`src/rtl/wbs_spi_if.sv`:
```
// Wishbone B4 pipelined bus bundle between a local bus master and wbs_spi_master.
// A request transfers on a clock where wb_cyc_i & wb_stb_i & !wb_stall_o; wb_ack_o/wb_err_o are one-cycle completions.
interface wbs_spi_if;
  logic        wb_cyc_i;
  logic        wb_stb_i;
  logic        wb_we_i;
  logic [3:0]  wb_sel_i;
  logic [15:0] wb_adr_i;
  logic [31:0] wb_dat_i;
  logic [31:0] wb_dat_o;
  logic        wb_stall_o;
  logic        wb_ack_o;
  logic        wb_err_o;

  modport slave (
    input  wb_cyc_i, wb_stb_i, wb_we_i, wb_sel_i, wb_adr_i, wb_dat_i,
    output wb_dat_o, wb_stall_o, wb_ack_o, wb_err_o
  );

  modport master (
    output wb_cyc_i, wb_stb_i, wb_we_i, wb_sel_i, wb_adr_i, wb_dat_i,
    input  wb_dat_o, wb_stall_o, wb_ack_o, wb_err_o
  );
endinterface

```
`src/rtl/wbs_spi_master.sv`:
```
// Wishbone pipelined slave that turns each bus cycle into one SPI mode-0 frame (cmd, addr, data, ack-poll).
// Optional poll timeout with wb_err_o: define WBS_SPI_TIMEOUT_EN. BYTE_GAP must be >= 1.
module wbs_spi_master #(
  parameter int CLK_DIV  = 4,
  parameter int BYTE_GAP = 8,
  parameter int CS_GAP   = 2,
  parameter int MAX_POLL = 255
) (
  input  logic       wb_clk_i,
  input  logic       wb_rst_ni,
  wbs_spi_if.slave   wb,
  output logic       spi_sck,
  output logic       spi_csn,
  output logic       spi_sdo,
  input  logic       spi_sdi,
  output logic [3:0] dbg_state
);

  localparam int DMAX = (CLK_DIV > BYTE_GAP) ? CLK_DIV : BYTE_GAP;
  localparam int CW   = $clog2(DMAX + 1);
  localparam int GW   = $clog2(CS_GAP + 2);

  typedef enum logic [3:0] {
    S_IDLE, S_CMD, S_ADR, S_WD0, S_WD1, S_WD2, S_WD3,
    S_POLL, S_RD0, S_RD1, S_RD2, S_RD3, S_END, S_GAP
  } state_t;

  typedef enum logic [1:0] {PH_LOW, PH_HIGH, PH_GAP} phase_t;

  state_t          state;
  phase_t          phase;
  logic [CW-1:0]   div_cnt;
  logic [2:0]      bit_cnt;
  logic [7:0]      tx_sh;
  logic [7:0]      rx_sh;
  logic [23:0]     rd_word;
  logic            we_q;
  logic [3:0]      sel_q;
  logic [7:0]      adr_q;
  logic [31:0]     dat_q;
  logic            cyc_lost;
  logic            ack_q;
  logic            stall_q;
  logic [31:0]     dat_o_q;
  logic [GW-1:0]   gap_cnt;
  logic [7:0]      next_byte;

`ifdef WBS_SPI_TIMEOUT_EN
  localparam int PW = $clog2(MAX_POLL + 1);
  logic          err_q;
  logic [PW-1:0] poll_cnt;
  assign wb.wb_err_o = err_q;
`else
  assign wb.wb_err_o = 1'b0;
`endif

  assign wb.wb_ack_o   = ack_q;
  assign wb.wb_stall_o = stall_q;
  assign wb.wb_dat_o   = dat_o_q;
  assign dbg_state     = state;

  // Only address bits [9:2] travel over SPI.
  logic unused_adr;
  assign unused_adr = ^{wb.wb_adr_i[15:10], wb.wb_adr_i[1:0]};

  // Byte to shift out once the current byte (and its gap) has finished.
  always_comb begin
    next_byte = 8'h00;
    case (state)
      S_IDLE:  next_byte = {wb.wb_we_i, 3'b000, wb.wb_sel_i};
      S_CMD:   next_byte = adr_q;
      S_ADR:   next_byte = we_q ? dat_q[31:24] : 8'h00;
      S_WD0:   next_byte = dat_q[23:16];
      S_WD1:   next_byte = dat_q[15:8];
      S_WD2:   next_byte = dat_q[7:0];
      default: next_byte = 8'h00;
    endcase
  end

  always_ff @(posedge wb_clk_i or negedge wb_rst_ni) begin
    if (!wb_rst_ni) begin
      state    <= S_IDLE;
      phase    <= PH_LOW;
      div_cnt  <= '0;
      bit_cnt  <= 3'd7;
      tx_sh    <= 8'h00;
      rx_sh    <= 8'h00;
      rd_word  <= 24'h0;
      we_q     <= 1'b0;
      sel_q    <= 4'h0;
      adr_q    <= 8'h00;
      dat_q    <= 32'h0;
      cyc_lost <= 1'b0;
      ack_q    <= 1'b0;
      stall_q  <= 1'b0;
      dat_o_q  <= 32'h0;
      gap_cnt  <= '0;
      spi_sck  <= 1'b0;
      spi_csn  <= 1'b1;
      spi_sdo  <= 1'b0;
`ifdef WBS_SPI_TIMEOUT_EN
      err_q    <= 1'b0;
      poll_cnt <= '0;
`endif
    end else begin
      ack_q <= 1'b0;
`ifdef WBS_SPI_TIMEOUT_EN
      err_q <= 1'b0;
`endif
      case (state)
        S_IDLE: begin
          if (wb.wb_cyc_i && wb.wb_stb_i) begin
            we_q     <= wb.wb_we_i;
            sel_q    <= wb.wb_sel_i;
            adr_q    <= wb.wb_adr_i[9:2];
            dat_q    <= wb.wb_dat_i;
            cyc_lost <= 1'b0;
            stall_q  <= 1'b1;
            spi_csn  <= 1'b0;
            tx_sh    <= next_byte;
            spi_sdo  <= next_byte[7];
            phase    <= PH_LOW;
            div_cnt  <= '0;
            bit_cnt  <= 3'd7;
`ifdef WBS_SPI_TIMEOUT_EN
            poll_cnt <= '0;
`endif
            state    <= S_CMD;
          end
        end

        S_END: begin
          if (CS_GAP == 0) begin
            stall_q <= 1'b0;
            state   <= S_IDLE;
          end else begin
            gap_cnt <= '0;
            state   <= S_GAP;
          end
        end

        S_GAP: begin
          if (gap_cnt == GW'(CS_GAP - 1)) begin
            stall_q <= 1'b0;
            state   <= S_IDLE;
          end else begin
            gap_cnt <= gap_cnt + 1'b1;
          end
        end

        default: begin
          // A dropped cycle still finishes the SPI frame, but its completion is swallowed.
          if (!wb.wb_cyc_i) cyc_lost <= 1'b1;
          case (phase)
            PH_LOW: begin
              if (div_cnt == CW'(CLK_DIV - 1)) begin
                div_cnt <= '0;
                spi_sck <= 1'b1;
                rx_sh   <= {rx_sh[6:0], spi_sdi};
                phase   <= PH_HIGH;
              end else begin
                div_cnt <= div_cnt + 1'b1;
              end
            end

            PH_HIGH: begin
              if (div_cnt == CW'(CLK_DIV - 1)) begin
                div_cnt <= '0;
                spi_sck <= 1'b0;
                if (bit_cnt == 3'd0) begin
                  phase <= PH_GAP;
                end else begin
                  bit_cnt <= bit_cnt - 3'd1;
                  tx_sh   <= {tx_sh[6:0], 1'b0};
                  spi_sdo <= tx_sh[6];
                  phase   <= PH_LOW;
                end
              end else begin
                div_cnt <= div_cnt + 1'b1;
              end
            end

            default: begin
              if (div_cnt == CW'(BYTE_GAP - 1)) begin
                div_cnt <= '0;
                bit_cnt <= 3'd7;
                phase   <= PH_LOW;
                tx_sh   <= next_byte;
                spi_sdo <= next_byte[7];
                case (state)
                  S_CMD: state <= S_ADR;
                  S_ADR: state <= we_q ? S_WD0 : S_POLL;
                  S_WD0: state <= S_WD1;
                  S_WD1: state <= S_WD2;
                  S_WD2: state <= S_WD3;
                  S_WD3: state <= S_POLL;
                  S_POLL: begin
                    if (rx_sh == 8'h00) begin
                      if (we_q) begin
                        state   <= S_END;
                        spi_csn <= 1'b1;
                        ack_q   <= wb.wb_cyc_i & ~cyc_lost;
                      end else begin
                        state <= S_RD0;
                      end
                    end else begin
`ifdef WBS_SPI_TIMEOUT_EN
                      if (poll_cnt == PW'(MAX_POLL - 1)) begin
                        state   <= S_END;
                        spi_csn <= 1'b1;
                        err_q   <= wb.wb_cyc_i & ~cyc_lost;
                      end else begin
                        poll_cnt <= poll_cnt + 1'b1;
                      end
`endif
                    end
                  end
                  S_RD0: begin
                    rd_word <= {rd_word[15:0], rx_sh};
                    state   <= S_RD1;
                  end
                  S_RD1: begin
                    rd_word <= {rd_word[15:0], rx_sh};
                    state   <= S_RD2;
                  end
                  S_RD2: begin
                    rd_word <= {rd_word[15:0], rx_sh};
                    state   <= S_RD3;
                  end
                  S_RD3: begin
                    dat_o_q <= {rd_word, rx_sh};
                    state   <= S_END;
                    spi_csn <= 1'b1;
                    ack_q   <= wb.wb_cyc_i & ~cyc_lost;
                  end
                  default: state <= S_IDLE;
                endcase
              end else begin
                div_cnt <= div_cnt + 1'b1;
              end
            end
          endcase
        end
      endcase
    end
  end

endmodule

```
`src/flat_wrapper.sv`:
```
// flat-port wrapper written by rule: the top's interface ports become plain ports
module wbs_spi_master_flat 
#(
  parameter int CLK_DIV  = 4,
  parameter int BYTE_GAP = 8,
  parameter int CS_GAP   = 2,
  parameter int MAX_POLL = 255
)
  (wb_clk_i, wb_rst_ni, spi_sck, spi_csn, spi_sdo, spi_sdi, dbg_state, wb_wb_cyc_i, wb_wb_stb_i, wb_wb_we_i, wb_wb_sel_i, wb_wb_adr_i, wb_wb_dat_i, wb_wb_dat_o, wb_wb_stall_o, wb_wb_ack_o, wb_wb_err_o);
  wbs_spi_if wb_i ();
  input  logic wb_clk_i;
  input  logic wb_rst_ni;
  output logic spi_sck;
  output logic spi_csn;
  output logic spi_sdo;
  input  logic spi_sdi;
  output logic [3:0] dbg_state;
  input wire logic [$bits(wb_i.wb_cyc_i)-1:0] wb_wb_cyc_i;
  input wire logic [$bits(wb_i.wb_stb_i)-1:0] wb_wb_stb_i;
  input wire logic [$bits(wb_i.wb_we_i)-1:0] wb_wb_we_i;
  input wire logic [$bits(wb_i.wb_sel_i)-1:0] wb_wb_sel_i;
  input wire logic [$bits(wb_i.wb_adr_i)-1:0] wb_wb_adr_i;
  input wire logic [$bits(wb_i.wb_dat_i)-1:0] wb_wb_dat_i;
  output wire logic [$bits(wb_i.wb_dat_o)-1:0] wb_wb_dat_o;
  output wire logic [$bits(wb_i.wb_stall_o)-1:0] wb_wb_stall_o;
  output wire logic [$bits(wb_i.wb_ack_o)-1:0] wb_wb_ack_o;
  output wire logic [$bits(wb_i.wb_err_o)-1:0] wb_wb_err_o;
  assign wb_i.wb_cyc_i = wb_wb_cyc_i;
  assign wb_i.wb_stb_i = wb_wb_stb_i;
  assign wb_i.wb_we_i = wb_wb_we_i;
  assign wb_i.wb_sel_i = wb_wb_sel_i;
  assign wb_i.wb_adr_i = wb_wb_adr_i;
  assign wb_i.wb_dat_i = wb_wb_dat_i;
  assign wb_wb_dat_o = wb_i.wb_dat_o;
  assign wb_wb_stall_o = wb_i.wb_stall_o;
  assign wb_wb_ack_o = wb_i.wb_ack_o;
  assign wb_wb_err_o = wb_i.wb_err_o;
  wbs_spi_master #(.CLK_DIV(CLK_DIV), .BYTE_GAP(BYTE_GAP), .CS_GAP(CS_GAP), .MAX_POLL(MAX_POLL)) u_core (.wb_clk_i(wb_clk_i), .wb_rst_ni(wb_rst_ni), .wb(wb_i), .spi_sck(spi_sck), .spi_csn(spi_csn), .spi_sdo(spi_sdo), .spi_sdi(spi_sdi), .dbg_state(dbg_state));
endmodule
```
`config.mk`:
```
export PLATFORM = ihp-sg13g2
export DESIGN_NAME = wbs_spi_master_flat
export DESIGN_NICKNAME = d
export VERILOG_FILES = /design/src/rtl/wbs_spi_if.sv /design/src/rtl/wbs_spi_master.sv /design/src/flat_wrapper.sv
export SDC_FILE = /design/constraint.sdc
export NUM_CORES = 1
export LEC_CHECK = 0
export BUFFER_PORTS_ARGS = -buffer_cell sg13g2_buf_2
export CAP_MARGIN = 30
export CORE_MARGIN = 20
export CORE_UTILIZATION = 56
export CTS_CLUSTER_DIAMETER = 120
export CTS_CLUSTER_SIZE = 8
export DETAILED_ROUTE_END_ITERATION = 16
export PLACE_DENSITY = 0.85
export SYNTH_ARGS = -nofsm -noshare
export SYNTH_HDL_FRONTEND = slang
export SYNTH_SLANG_ARGS = --single-unit
```
`constraint.sdc`:
```
create_clock -name wb_clk_i -period 1.4 [get_ports wb_clk_i]
set_input_delay 0.28 -clock wb_clk_i [delete_from_list [all_inputs] [get_ports wb_clk_i]]
set_output_delay 0.28 -clock wb_clk_i [all_outputs]
set_load 0.1 [all_outputs]
```
`ihp-sg13g2_excerpts/config.mk`:
```
# From ihp-sg13g2/config.mk (excerpt)
# The design's config.mk overrides what is set with ?=.
export DONT_USE_CELLS += \
sg13g2_lgcp_1 \
sg13g2_sighold \
sg13g2_slgcp_1 \
sg13g2_dfrbp_2
export IO_PLACER_V ?= Metal2
export IO_PLACER_H ?= Metal3
export CORE_MARGIN ?= 17.5
export PLACE_DENSITY ?= 0.65
export MIN_ROUTING_LAYER    ?= Metal2
export MAX_ROUTING_LAYER    ?= Metal5
```
`ihp-sg13g2_excerpts/tech.lef`:
```
# From ihp-sg13g2/lef/sg13g2_tech.lef (excerpt)
LAYER Metal1
  TYPE ROUTING ;
  DIRECTION HORIZONTAL ;
  PITCH 0.42 ;
  WIDTH 0.16 ;
END Metal1
LAYER Metal2
  TYPE ROUTING ;
  DIRECTION VERTICAL ;
  PITCH 0.48 ;
  WIDTH 0.20 ;
END Metal2
LAYER Metal3
  TYPE ROUTING ;
  DIRECTION HORIZONTAL ;
  PITCH 0.42 ;
  WIDTH 0.20 ;
END Metal3
LAYER Metal4
  TYPE ROUTING ;
  DIRECTION VERTICAL ;
  PITCH 0.48 ;
  WIDTH 0.20 ;
END Metal4
LAYER Metal5
  TYPE ROUTING ;
  DIRECTION HORIZONTAL ;
  PITCH 0.42 ;
  WIDTH 0.20 ;
END Metal5
# From ihp-sg13g2/lef/sg13g2_stdcell.lef (excerpt)
SITE CoreSite
  CLASS CORE ;
  SIZE 0.48 BY 3.78 ;
END CoreSite
```
`ihp-sg13g2_excerpts/setRC.tcl`:
```
# From ihp-sg13g2/setRC.tcl (excerpt)
# Resistance in kohm and capacitance in pF, per um of wire. Final timing uses extracted values instead.
set_layer_rc -layer Metal2 -resistance 2.53519E-03 -capacitance 1.69121E-04
set_layer_rc -layer Metal3 -resistance 1.54329E-03 -capacitance 1.82832E-04
set_layer_rc -layer Metal4 -resistance 6.31424E-04 -capacitance 1.66454E-04
set_layer_rc -layer Metal5 -resistance 6.84051E-04 -capacitance 8.57431E-05
set_wire_rc -signal -resistance 2.07259E-03 -capacitance 1.73072E-04
set_wire_rc -clock -resistance 2.48603E-03 -capacitance 1.44812E-04
```
`ihp-sg13g2_excerpts/cells.lib`:
```
/* An excerpt, not the whole library; the values are those that the flow read. Cells: for some kinds
   of gate, the type with the most instances after synthesis (run 1). Some cells of the worst setup
   path after layout (run 1) are included. Some of that path's arcs have their delay table, with
   only the index points near the path's slews and loads. Where several tables fit an arc's edges,
   the slowest sets its delay; tables that set no delay on this path are left out. Everything else
   is left out. */
/* ihp-sg13g2/lib/sg13g2_stdcell_typ_1p20V_25C.lib */
library (sg13g2_stdcell_typ_1p20V_25C) {
  delay_model : table_lookup;
  capacitive_load_unit (1,pf);
  leakage_power_unit : "1pW";
  time_unit : "1ns";
  voltage_unit : "1V";
  input_threshold_pct_fall : 50;
  input_threshold_pct_rise : 50;
  nom_temperature : 25;
  nom_voltage : 1.2;
  output_threshold_pct_fall : 50;
  output_threshold_pct_rise : 50;
  slew_lower_threshold_pct_fall : 20;
  slew_lower_threshold_pct_rise : 20;
  slew_upper_threshold_pct_fall : 80;
  slew_upper_threshold_pct_rise : 80;
  operating_conditions (sg13g2_stdcell_typ_1p20V_25C) {
    process : 1;
    temperature : 25;
    voltage : 1.2;
  }
  lu_table_template (TIMING_DELAY_7x7ds1) {
    variable_1 : input_net_transition;
    variable_2 : total_output_net_capacitance;
  }
  cell (sg13g2_a21oi_1) {
    area : 9.072;
    cell_leakage_power : 114.477;
    pin (Y) {
      direction : "output";
      function : "!((A1*A2)+B1)";
    }
    pin (A1) {
      direction : "input";
      capacitance : 0.00301392;
    }
    pin (A2) {
      direction : "input";
      capacitance : 0.00304949;
    }
    pin (B1) {
      direction : "input";
      capacitance : 0.00287829;
    }
  }
  cell (sg13g2_and3_1) {
    area : 12.7008;
    pin (X) {
      direction : "output";
      function : "(A*B*C)";
      timing () {
        related_pin : "A";
        timing_sense : positive_unate;
        timing_type : combinational;
        cell_rise (TIMING_DELAY_7x7ds1) {
          index_1 ("0.0966, 0.174");
          index_2 ("0.001, 0.0234");
          values ( \
            "0.1217, 0.197818", \
            "0.144849, 0.222502" \
          );
        }
      }
    }
    pin (A) {
      direction : "input";
      capacitance : 0.00253572;
    }
    pin (B) {
      direction : "input";
      capacitance : 0.00251441;
    }
    pin (C) {
      direction : "input";
      capacitance : 0.00252248;
    }
  }
  cell (sg13g2_buf_1) {
    area : 7.2576;
    pin (X) {
      direction : "output";
      function : "A";
      timing () {
        related_pin : "A";
        timing_sense : positive_unate;
        timing_type : combinational;
        cell_rise (TIMING_DELAY_7x7ds1) {
          index_1 ("0.0186, 0.0966, 0.174");
          index_2 ("0.001, 0.0234, 0.039");
          values ( \
            "0.0497009, 0.115315, 0.158891", \
            "0.0829743, 0.149228, 0.192875", \
            "0.103788, 0.170779, 0.214343" \
          );
        }
      }
    }
    pin (A) {
      direction : "input";
      capacitance : 0.00226339;
    }
  }
  cell (sg13g2_dfrbpq_1) {
    area : 48.9888;
    cell_leakage_power : 510.516;
    pin (Q) {
      direction : "output";
      function : "IQ";
      timing () {
        related_pin : "CLK";
        timing_sense : non_unate;
        timing_type : rising_edge;
        cell_rise (TIMING_DELAY_7x7ds1) {
          index_1 ("0.0186, 0.0966, 0.174");
          index_2 ("0.001, 0.0234, 0.039");
          values ( \
            "0.156312, 0.221556, 0.264872", \
            "0.193883, 0.259702, 0.303134", \
            "0.219552, 0.28525, 0.328671" \
          );
        }
      }
    }
    pin (CLK) {
      direction : "input";
      capacitance : 0.00276968;
    }
    pin (D) {
      direction : "input";
      capacitance : 0.00141962;
    }
    pin (RESET_B) {
      direction : "input";
      capacitance : 0.00508666;
    }
    ff (IQ,IQN) {
      clear : "RESET_B'";
      clocked_on : "CLK";
      next_state : "D";
    }
  }
  cell (sg13g2_mux2_1) {
    area : 18.144;
    cell_leakage_power : 246.339;
    pin (X) {
      direction : "output";
      function : "(!S*A0)+(S*A1)";
      timing () {
        related_pin : "S";
        timing_sense : negative_unate;
        timing_type : combinational;
        when : "(A0 * !A1)";
        cell_fall (TIMING_DELAY_7x7ds1) {
          index_1 ("0.0966, 0.174, 0.3294");
          index_2 ("0.001, 0.0234");
          values ( \
            "0.171992, 0.237997", \
            "0.193266, 0.259153", \
            "0.223782, 0.289763" \
          );
        }
      }
    }
    pin (A0) {
      direction : "input";
      capacitance : 0.00278055;
    }
    pin (A1) {
      direction : "input";
      capacitance : 0.00288461;
    }
    pin (S) {
      direction : "input";
      capacitance : 0.00505031;
    }
  }
}
```
==> Use of the excerpt's cells after synthesis (run 1) <==
{ "synth_cells_by_type": {"columns": ["lib_cell", "count", "area_um2"], "rows": [
  ["dfrbpq_1", 133, 6515.5],
  ["mux2_1", 121, 2195.4],
  ["a21oi_1", 19, 172.4],
  ["buf_1", 14, 101.6],
  ["and3_1", 4, 50.8],
  ["other types (25)", 197, 1997.2],
  ["total", 488, 11032.9]
]} }

==> Worst setup path after layout (run 1), arc by arc <==
With extracted wires. A load is pins plus wire; the timer also models wire resistance, so a delay can differ from the table's value at that load.
{ "layout_path_start": {"kind": "reg2reg", "launch_clk_at_ns": 0.3615} }
{ "layout_path_arcs": {"columns": ["lib_cell", "arc", "edges", "input_wire_delay_ns", "in_slew_ns", "load_cap_pF", "arc_delay_ns"], "rows": [
  ["dfrbpq_1", "CLK->Q", "rise->rise", 0.0000, 0.0244, 0.0364, 0.2601],
  ["and3_1", "A->X", "rise->rise", 0.0003, 0.1527, 0.0167, 0.1926],
  ["nand2_1", "B->Y", "rise->fall", 0.0001, 0.0852, 0.0202, 0.1447],
  ["nor3_2", "C->Y", "fall->rise", 0.0004, 0.1330, 0.0134, 0.1359],
  ["buf_8", "A->X", "rise->rise", 0.0002, 0.1285, 0.0609, 0.1275],
  ["buf_1", "A->X", "rise->rise", 0.0008, 0.0458, 0.0326, 0.1526],
  ["mux2_1", "S->X", "rise->fall", 0.0004, 0.1384, 0.0024, 0.1875]
]} }
{ "layout_capture": {"arrival_time_ns": 1.5645, "required_ns": 1.6424, "setup_slack_ns": 0.0779} }

==> flow_summary.json, run 1 <==
{
  "outcome": "finished with violations",
  "violations": "fanout limit",
  "setup_violations": 0,
  "startpoint_type": "flip-flop",
  "yosysUniqueCellTypes": 30,
  "clockBufferDepth": 3,
  "diodes": 0,
  "routed_wl_um": 21100,
  "fmax_mhz": 756,
  "use_metal4_pct": 0.521,
  "port_buffers": 90,
  "hold_end": "u_core.dat_q[21]",
  "via_per_inst": 6.60,
  "cts_root_buffer": "buf_8",
  "wl_metal3_um": 8840,
  "seq_power_share_pct": 50.2,
  "p_comb_share_pct": 8.2,
  "die-area_sq_um": 32500,
  "worstRegToRegCells": 6,
  "num-nets-final": 717,
  "crit_path_top_delay_cell": "dfrbpq_1",
  "core.rowCount": 36,
  "critPathBufInv": 2,
  "hpwl_um": 14800,
  "syn_nets": 546,
  "n_tap_cell": 0,
  "power.total_mw": 11.5,
  "rrSetupSlack_ps": 80,
  "coreArea_sq_um": 19100,
  "drt-metal2-wl_um": 11200,
  "critPathArrivalTime_ps": 1560,
  "avgRoutedWirePerCell_um": 31.8,
  "fin_crit_sh_pct": 94.4,
  "required_ps": 1640,
  "leakagePower_nw": 465,
  "crit_path_end_kind": "flip-flop",
  "area_growth_pct": 23.7,
  "hold_depth": 2,
  "p_int_mw": 9.35,
  "cts.sinks": 133,
  "p_per_area_nw_per_um2": 842,
  "drtIter0Drc": 326,
  "cap_violations": 0,
  "pwr-share-clk_pct": 41.5,
  "fin_hold_ws_ps": 106,
  "insertion_delay_ps": 360,
  "relSlewSlack_pct": 88.2,
  "grt_overflow": 0,
  "use_metal2_pct": 22.4,
  "finalHoldViolations": 0,
  "drt-pass1-iter-count": 5,
  "min_period_ps": 1320,
  "ctsHtreeMaxLevel": 5,
  "drv_fanout": 1,
  "grt_max_degree": 17,
  "grt_pass1_vias": 4609,
  "r2r_end": "u_core.wb.wb_dat_o[17]",
  "final_max_slew_viol_count": 0,
  "netSwitchingFraction_pct": 18.7,
  "crit-reg2reg-launch": "u_core.phase[1]",
  "worstSetupPathType": "reg2reg",
  "grt_use_metal3_pct": 13.1,
  "start_util_pct": 57.8,
  "path_clk_slew_ps": 30,
  "grt_pass1_wl_um": 32600,
  "synth_cells": 488,
  "ys_seq_area_share_pct": 59.1,
  "power.switching_mw": 2.14,
  "grt-busiest-layer": "Metal2",
  "min_from": "wb_wb_dat_i[21]",
  "ios": 100,
  "drc_errors": 0,
  "crit_family": "simple AND/OR/NAND/NOR gates",
  "worst_slew_pin_slew_ps": 297,
  "ys_warn_count": 1,
  "drtAntennaViolNets": 0,
  "path_cells": "and3_1 -> nand2_1 -> nor3_2 -> buf_8 -> buf_1 -> mux2_1",
  "cts_buffers": 49,
  "syn_area_sq_um": 11000,
  "route.metal4.wl_um": 1060,
  "ys_ff_latch": 133,
  "antenna_found_initial": 0,
  "dieWidth_um": 180,
  "drive_above_1_share_pct": 26.5,
  "die_y_um": 180,
  "clock_skew_ps": 7.50,
  "grt_usage_pct": 8.71,
  "vias": 4378,
  "cp_max_fo": 8,
  "tns_ps": 0,
  "place_congestion": 0.538,
  "synth_area_per_cell_sq_um": 22.6,
  "cts_tree": "built",
  "cts_hold_buf": 0,
  "crit_path_max_incr_delay_ps": 260,
  "ir_drop_v": 0.00829,
  "hold_path.class": "in2reg"
}
-- cells in the final DEF (no fill, tap or decap) --
cell type,n
buf_2,109
nor2b_1,11
nand2_1,14
a21o_1,13
nand2b_1,10
nor2_2,2
a22oi_1,12
nand4_1,4
nor4_2,2
o21ai_1,16
and2_1,9
nor3_2,1
dfrbpq_1,129
and3_1,4
inv_1,15
buf_4,2
buf_16,16
or3_1,3
nor3_1,9
a21oi_1,19
tielo,1
xor2_1,1
or4_1,3
a221oi_1,4
nand3b_1,12
buf_8,40
nor4_1,4
nor2_1,17
mux2_1,121
nand3_1,12
dfrbpq_2,4
or2_1,2
buf_1,42
-- per-layer routing --
layer | share of wire, % | vias to the layer above
Metal4 | 5.0 | 4
Metal1 | - | 2198
Metal3 | 42 | 156
Metal5 | 0.21 | -
Metal2 | 53 | 2020
-- flip-flops by register name, summed over array words and instances, names as in the netlist, 4 cells and up --
name and cells:
u_core.rd_word 24, u_core.wb.wb_dat_o 32, u_core.rx_sh 8, u_core.div_cnt 4, u_core.tx_sh 7, u_core.adr_q 8, u_core.dat_q 32, u_core.dbg_state 4
-- worst reg2reg max path, stage delays in order (launching register included) --
cell and delay, ps:
dfrbpq_1 260, and3_1 190, nand2_1 140, nor3_2 140, buf_8 130, buf_1 150, mux2_1 190
-- kinds of logic (layout without fill, tap and decap cells) --
logic type	Yosys count	in the layout	synth area share [%]
other	1	1	0.0658
multiplexers	121	121	19.9
buffers and inverters	49	224	4.42
XOR/XNOR	1	1	0.132
flip-flops	133	133	59.1
AND/OR/NAND/NOR	119	119	10.3
AO/OA/AOI/OAI	64	64	6.08
-- through the flow --
step	utilization (%)	instances	area, sq um	worst slack, ps
floorplan	-	488	11100	11.3
global placement	63.3	606	12100	115
detailed placement	63.3	606	12100	99.8
CTS	71.3	661	13600	41.6
global route	71.5	663	13600	-2.04
finish	71.5	663	13600	77.9
-- timing repair --
item,4_1_cts,5_1_grt
resized for setup,0,4
endpoints found under the setup margin,0,48
setup buffers,0,2
-- Yosys cell counts (all sizes together) --
cell type | instances | share of area (%)
and2 | 9 | 0.74
tielo | 1 | 0.066
a22oi | 12 | 1.2
mux2 | 121 | 20
a21o | 13 | 1.5
o21ai | 16 | 1.3
buf | 39 | 3.9
or4 | 3 | 0.39
nor2b | 11 | 0.90
dfrbpq | 133 | 59
nand3b | 12 | 1.4
nor3 | 10 | 0.89
a21oi | 19 | 1.6
nand4 | 4 | 0.39
or2 | 2 | 0.16
nor4 | 6 | 0.69
nand2b | 10 | 0.82
a221oi | 4 | 0.53
xor2 | 1 | 0.13
and3 | 4 | 0.46
inv | 10 | 0.49
nand3 | 12 | 0.99
nor2 | 19 | 1.2
nand2 | 14 | 0.92
or3 | 3 | 0.35
-- worst max-delay path by stage --
stage,start,endpoint,slack [ps],cells after the start
after global placement,u_core.dbg_state[2],u_core.adr_q[4],110,6
after detailed placement,u_core.dbg_state[2],u_core.dat_q[2],100,6
after global routing,u_core.phase[1],u_core.rd_word[19],-2,6
after CTS,u_core.dbg_state[2],u_core.tx_sh[4],40,5
final,u_core.phase[1],u_core.wb.wb_dat_o[17],80,6
after floorplan,u_core.dbg_state[2],u_core.dat_q[15],10,7
-- power groups by stage --
stage | clock [mW] | sequential (mW) | combinational, mW
after floorplan | 0 | 5.85 | 0.582
after global placement | 0 | 5.79 | 0.872
after detailed placement | 0 | 5.81 | 0.909
after CTS | 4.80 | 5.77 | 0.924
after global routing | 4.99 | 5.81 | 1.03
final | 4.77 | 5.77 | 0.946
-- cell type report --
cell class                 count  area (sq um)
clock buffer                  50          1510
clock inverter                 5          27.2
fill                         736          5430
inverter                      10          54.4
multi-input combinational    305          4040
sequential                   133          6520
tie                            1          7.26
timing repair buffer         159          1480
(Power assumes the default switching activity.)
==> inputs of run 2 (changes only) <==
--- a/config.mk
+++ b/config.mk
@@ -5,14 +5,14 @@
 export SDC_FILE = /design/constraint.sdc
 export NUM_CORES = 1
 export LEC_CHECK = 0
-export BUFFER_PORTS_ARGS = -buffer_cell sg13g2_buf_2
 export CAP_MARGIN = 30
 export CORE_MARGIN = 20
-export CORE_UTILIZATION = 56
+export CORE_UTILIZATION = 60
 export CTS_CLUSTER_DIAMETER = 120
 export CTS_CLUSTER_SIZE = 8
 export DETAILED_ROUTE_END_ITERATION = 16
-export PLACE_DENSITY = 0.85
+export DONT_BUFFER_PORTS = 1
+export PLACE_DENSITY = 0.84
 export SYNTH_ARGS = -nofsm -noshare
 export SYNTH_HDL_FRONTEND = slang
 export SYNTH_SLANG_ARGS = --single-unit
==> flow_summary.json, run 2 (synthesis gave the netlist of run 1 again) <==
{
  "worstSetupPathType": "reg2reg",
  "layout_commonest_cell": "dfrbpq_1",
  "routed_wl_um": 19900,
  "fin_hold_ws_ps": -25.7,
  "cts_buffers": 49,
  "grt-busiest-layer": "Metal2",
  "final_max_slew_viol_count": 0,
  "worst_slew_pin_slew_ps": 460,
  "grt_pass1_vias": 4274,
  "cp_common_cell": "buf_1",
  "cap_violations": 0,
  "area_growth_pct": 15.1,
  "hpwl_um": 13100,
  "antenna_found_initial": 0,
  "start_util_pct": 61.6,
  "stdcell_count": 602,
  "ctsHtreeMaxLevel": 5,
  "use_metal4_pct": 0.0442,
  "hold_path.class": "in2async",
  "dieWidth_um": 176,
  "drtIter0Drc": 239,
  "num-nets-final": 656,
  "drt-pass1-iter-count": 4,
  "drc_errors": 0,
  "vias": 4112,
  "grt_use_metal3_pct": 12.5,
  "min_period_ps": 1310,
  "startpoint_type": "flip-flop",
  "grt_pass1_wl_um": 30700,
  "n_tap_cell": 0,
  "path_cells": "and2_1 -> a22oi_1 -> buf_1 -> buf_1 -> nand4_1 -> nor3_1 -> nand2b_1",
  "crit_path_top_delay_cell": "dfrbpq_2",
  "cp_max_fo": 6,
  "relSlewSlack_pct": 81.7,
  "via_per_inst": 6.83,
  "grt_max_degree": 134,
  "diodes": 0,
  "fmax_mhz": 765,
  "violations": "hold timing, fanout limit",
  "cts_root_buffer": "buf_4",
  "ios": 100,
  "leakagePower_nw": 427,
  "crit_path_max_incr_delay_ps": 210,
  "finalHoldViolations": 38,
  "die_y_um": 176,
  "clockBufferDepth": 3,
  "fin_crit_sh_pct": 93.4,
  "cts.sinks": 133,
  "crit_family": "simple AND/OR/NAND/NOR gates",
  "rrSetupSlack_ps": 90,
  "use_metal2_pct": 24.0,
  "coreArea_sq_um": 17900,
  "critPathArrivalTime_ps": 1610,
  "avgRoutedWirePerCell_um": 33.0,
  "p_per_area_nw_per_um2": 743,
  "grt_usage_pct": 8.80,
  "die-area_sq_um": 30800,
  "outcome": "finished with violations",
  "required_ps": 1700,
  "core.rowCount": 35,
  "dp.cells": 501,
  "place_congestion": 0.531,
  "grt_overflow": 0,
  "critPathBufInv": 2,
  "drv_fanout": 1,
  "rsz0062_at_grt": "no",
  "tns_ps": 0,
  "layout_common_cells": "129 x dfrbpq_1, 121 x mux2_1, 44 x dlygate4sd3_1, 35 x buf_4, 31 x buf_1",
  "crit_path_end_kind": "flip-flop",
  "path_clk_slew_ps": 40,
  "insertion_delay_ps": 420,
  "clock_skew_ps": 10.4,
  "ir_drop_v": 0.0119,
  "drive_above_1_share_pct": 13.3,
  "port_buffers": 0,
  "drtAntennaViolNets": 0,
  "cts_tree": "built",
  "setup_violations": 0
}
[run 2: cell count changes in the layout (fill, tap and decap cells not counted), sizes merged]
| cell | delta |
|---|---|
| buf | -105 |
| dlygate4sd3 | +44 |
[run 2: final timing paths]
check	start	end	cells after the start
worst max-delay path	u_core.dbg_state[3]	u_core.div_cnt[3]	7
worst min-delay path	wb_rst_ni	u_core.dat_q[26]	0
worst max register to register	u_core.dbg_state[3]	u_core.div_cnt[3]	7
worst min register to register	u_core.cyc_lost	u_core.wb.wb_ack_o	1
max in group asynchronous	wb_rst_ni	u_core.adr_q[0]	1
min in group wb_clk_i	wb_wb_sel_i[0]	u_core.tx_sh[0]	3
[run 2: per-stage QoR]
stage / total power, mW / area [sq um] / hold WS [ps] / worst slack [ps] / utilization, %
CTS: 9.43 / 12700 / 10.9 / 15.8 / 70.7
floorplan: 6.43 / 11100 / 239 / 11.3 / -
global placement: 6.55 / 11100 / 259 / 144 / 61.7
finish: 9.44 / 12700 / -25.7 / 92.8 / 70.9
detailed placement: 6.59 / 11100 / 268 / 62.3 / 61.7
global route: 9.75 / 12700 / 6.85 / 0.928 / 70.9
[run 2: repair_timing]
action / 4_1_cts / 5_1_grt
gates resized for setup: 4 / 3
hold endpoints to repair: 43 / 4
hold buffers: 43 / 1
cloned: 0 / 0
setup endpoints to repair: 3 / 9
pin swaps: 0 / 1
setup buffers: 0 / 2
[run 2: routing by layer]
layer | routed length, um | up-vias
Metal3 | 8280 | 110
Metal1 | - | 2068
Metal2 | 11000 | 1934
Metal5 | 0 | -
Metal4 | 580 | 0
[run 2: layout make-up]
| type | instances | area, sq um |
|---|---|---|
| sequential | 133 | 6520 |
| clock inverter | 5 | 27.2 |
| tie | 1 | 7.26 |
| multi-input combinational | 305 | 4030 |
| clock buffer | 50 | 864 |
| fill | 721 | 5210 |
| inverter | 10 | 54.4 |
| timing repair buffer | 98 | 1190 |
[run 2: power by group]
| part | switching (mW) | internal [mW] |
|---|---|---|
| clock network | 1.08 | 1.71 |
| logic | 0.461 | 0.393 |
| registers | 0.235 | 5.56 |
==> inputs of run 3 (changes only) <==
--- a/config.mk
+++ b/config.mk
@@ -6,13 +6,14 @@
 export NUM_CORES = 1
 export LEC_CHECK = 0
 export CAP_MARGIN = 30
-export CORE_MARGIN = 20
-export CORE_UTILIZATION = 60
+export CORE_MARGIN = 25
+export CORE_UTILIZATION = 56
 export CTS_CLUSTER_DIAMETER = 120
 export CTS_CLUSTER_SIZE = 8
 export DETAILED_ROUTE_END_ITERATION = 16
 export DONT_BUFFER_PORTS = 1
-export PLACE_DENSITY = 0.84
+export PLACE_DENSITY = 0.82
 export SYNTH_ARGS = -nofsm -noshare
 export SYNTH_HDL_FRONTEND = slang
 export SYNTH_SLANG_ARGS = --single-unit
+export TNS_END_PERCENT = 50
==> constraint.sdc (replaced) <==
create_clock -name wb_clk_i -period 1.1 [get_ports wb_clk_i]
set_input_delay 0.22 -clock wb_clk_i [delete_from_list [all_inputs] [get_ports wb_clk_i]]
set_output_delay 0.22 -clock wb_clk_i [all_outputs]
set_load 0.1 [all_outputs]
==> flow_summary.json, run 3 (synthesis gave the netlist of run 1 again) <==
{
  "seq_area_sq_um": 6530,
  "cts_root_buffer": "buf_8",
  "fin_crit_sh_pct": 119,
  "route.metal4.wl_um": 2580,
  "coreArea_sq_um": 19000,
  "hpwl_um": 14700,
  "core.rowCount": 36,
  "grt_pass1_vias": 4963,
  "drt-pass1-iter-count": 5,
  "seq_power_share_pct": 48.1,
  "dp.cells": 590,
  "die_y_um": 190,
  "crit_path_top_delay_cell": "dfrbpq_2",
  "relSlewSlack_pct": 88.9,
  "fin_ws_ps": -210,
  "multi_input_area_sq_um": 4150,
  "violations": "hold timing, fanout limit, setup timing",
  "layout_common_cells": "126 x dfrbpq_1, 121 x mux2_1, 67 x buf_1, 61 x buf_2, 58 x buf_8",
  "setup_violations": 131,
  "port_buffers": 0,
  "ios": 100,
  "stdcell_count": 714,
  "worst_slew_pin_slew_ps": 278,
  "ir_drop_v": 0.0154,
  "avgRoutedWirePerCell_um": 38.5,
  "grt_pass1_wl_um": 38900,
  "layout_commonest_cell": "dfrbpq_1",
  "p_per_area_nw_per_um2": 1010,
  "p_comb_share_pct": 11.1,
  "die-area_sq_um": 36200,
  "fin_hold_ws_ps": -35.4,
  "cap_violations": 0,
  "place_congestion": 0.526,
  "dieWidth_um": 190,
  "drtAntennaViolNets": 0,
  "cts_buffers": 49,
  "pwr-share-clk_pct": 40.8,
  "leakagePower_nw": 424,
  "cts_tree": "built",
  "netSwitchingFraction_pct": 19.9,
  "worstRegToRegCells": 7,
  "path_clk_slew_ps": 30,
  "cp_common_cell": "o21ai_1",
  "final_util_pct": 78.8,
  "grt_overflow": 0,
  "area_growth_pct": 35.8,
  "vias": 5124,
  "clockBufferDepth": 3,
  "crit_family": "compound AO/OA/AOI/OAI gates",
  "required_ps": 1330,
  "startpoint_type": "flip-flop",
  "drc_errors": 0,
  "crit-reg2reg-launch": "u_core.dbg_state[1]",
  "critPathBufInv": 2,
  "drive_above_1_share_pct": 25.9,
  "clock_skew_ps": 11.3,
  "path_cells": "nor4_2 -> buf_2 -> buf_1 -> a22oi_1 -> o21ai_1 -> nand3b_1 -> o21ai_1",
  "p_int_mw": 12.2,
  "place_ws_ps": -142,
  "n_tap_cell": 0,
  "fmax_mhz": 763,
  "worstSetupPathType": "reg2reg",
  "cp_max_fo": 7,
  "antenna_found_initial": 0,
  "tns_ps": -13020,
  "power.switching_mw": 3.02,
  "r2r_end": "u_core.bit_cnt[0]",
  "diodes": 0,
  "finalHoldViolations": 28,
  "routed_wl_um": 27500,
  "start_util_pct": 58.0,
  "wl_metal3_um": 10400,
  "drv_fanout": 1,
  "rrSetupSlack_ps": -210,
  "fillerInstances": 585,
  "hold_path.class": "in2async",
  "num-nets-final": 768,
  "critPathArrivalTime_ps": 1540,
  "outcome": "finished with violations",
  "insertion_delay_ps": 370,
  "drt-metal2-wl_um": 14500,
  "rsz0062_at_grt": "yes",
  "ctsHtreeMaxLevel": 5,
  "final_max_slew_viol_count": 0,
  "grt_max_degree": 134,
  "drtIter0Drc": 549,
  "crit_path_end_kind": "flip-flop",
  "min_period_ps": 1310,
  "grt_usage_pct": 9.59,
  "cts.sinks": 133,
  "crit_path_max_incr_delay_ps": 230,
  "via_per_inst": 7.18
}
==> run 3: cell types whose count changed in the layout (fill, tap and decap cells not counted), moves of 4 or more <==
cell	change
nor2b_2	+4
buf_4	-26
nor2_1	-6
nor2_2	+6
buf_16	+21
nor2b_1	-4
buf_2	+41
buf_8	+40
buf_1	+36
==> run 3: power groups by stage <==
stage               Sequential [mW]  Clock, mW  Combinational, mW
floorplan                      7.44          0              0.788
global placement               7.29          0               1.17
detailed placement             7.31          0               1.23
CTS                            7.28       6.15               1.49
global route                   7.34       6.47               1.78
finish                         7.32       6.20               1.68
==> run 3: metal layers <==
metal / track usage [%] / share of wire, % / vias to the layer above
Metal3: 12.7 / 38 / 356
Metal5: 0 / 0 / -
Metal4: 0.981 / 9.4 / 0
Metal1: - / - / 2305
Metal2: 26.3 / 53 / 2463
==> run 3: worst max path at each step <==
stage                                   end  cells after the start           startpoint  slack, ps
after detailed placement    u_core.rx_sh[5]                      5    u_core.div_cnt[0]       -140
after global placement      u_core.rx_sh[4]                      6  u_core.dbg_state[1]       -130
after global routing        u_core.rx_sh[2]                      7  u_core.dbg_state[1]       -240
after floorplan             u_core.rx_sh[3]                      9  u_core.dbg_state[3]       -280
final                     u_core.bit_cnt[0]                      7  u_core.dbg_state[1]       -210
after CTS                   u_core.rx_sh[2]                      7  u_core.dbg_state[1]        -90
==> run 3: timing repair <==
item | in CTS | in global routing
setup buffers | 22 | 8
endpoints found under the hold margin | 43 | 3
gates resized for setup | 47 | 27
hold buffers | 43 | 1
setup endpoints to repair | 124 | 134
pin swaps | 19 | 21
==> run 3: area by class of cell <==
cell class	count	share of cell area [%]
Sequential cell	133	43.6
Multi-Input combinational cell	305	27.7
Timing Repair Buffer	210	18.0
Clock buffer	50	10.1
Inverter	10	0.376
Clock inverter	5	0.182
Tie cell	1	0.0485
==> run 3: stage by stage <==
step,instance area (sq um),total power [mW]
6_report,15000,15.2
5_1_grt,15000,15.6
4_1_cts,14800,14.9
3_5_place_dp,12000,8.54
3_3_place_gp,12000,8.46
2_1_floorplan,11200,8.23
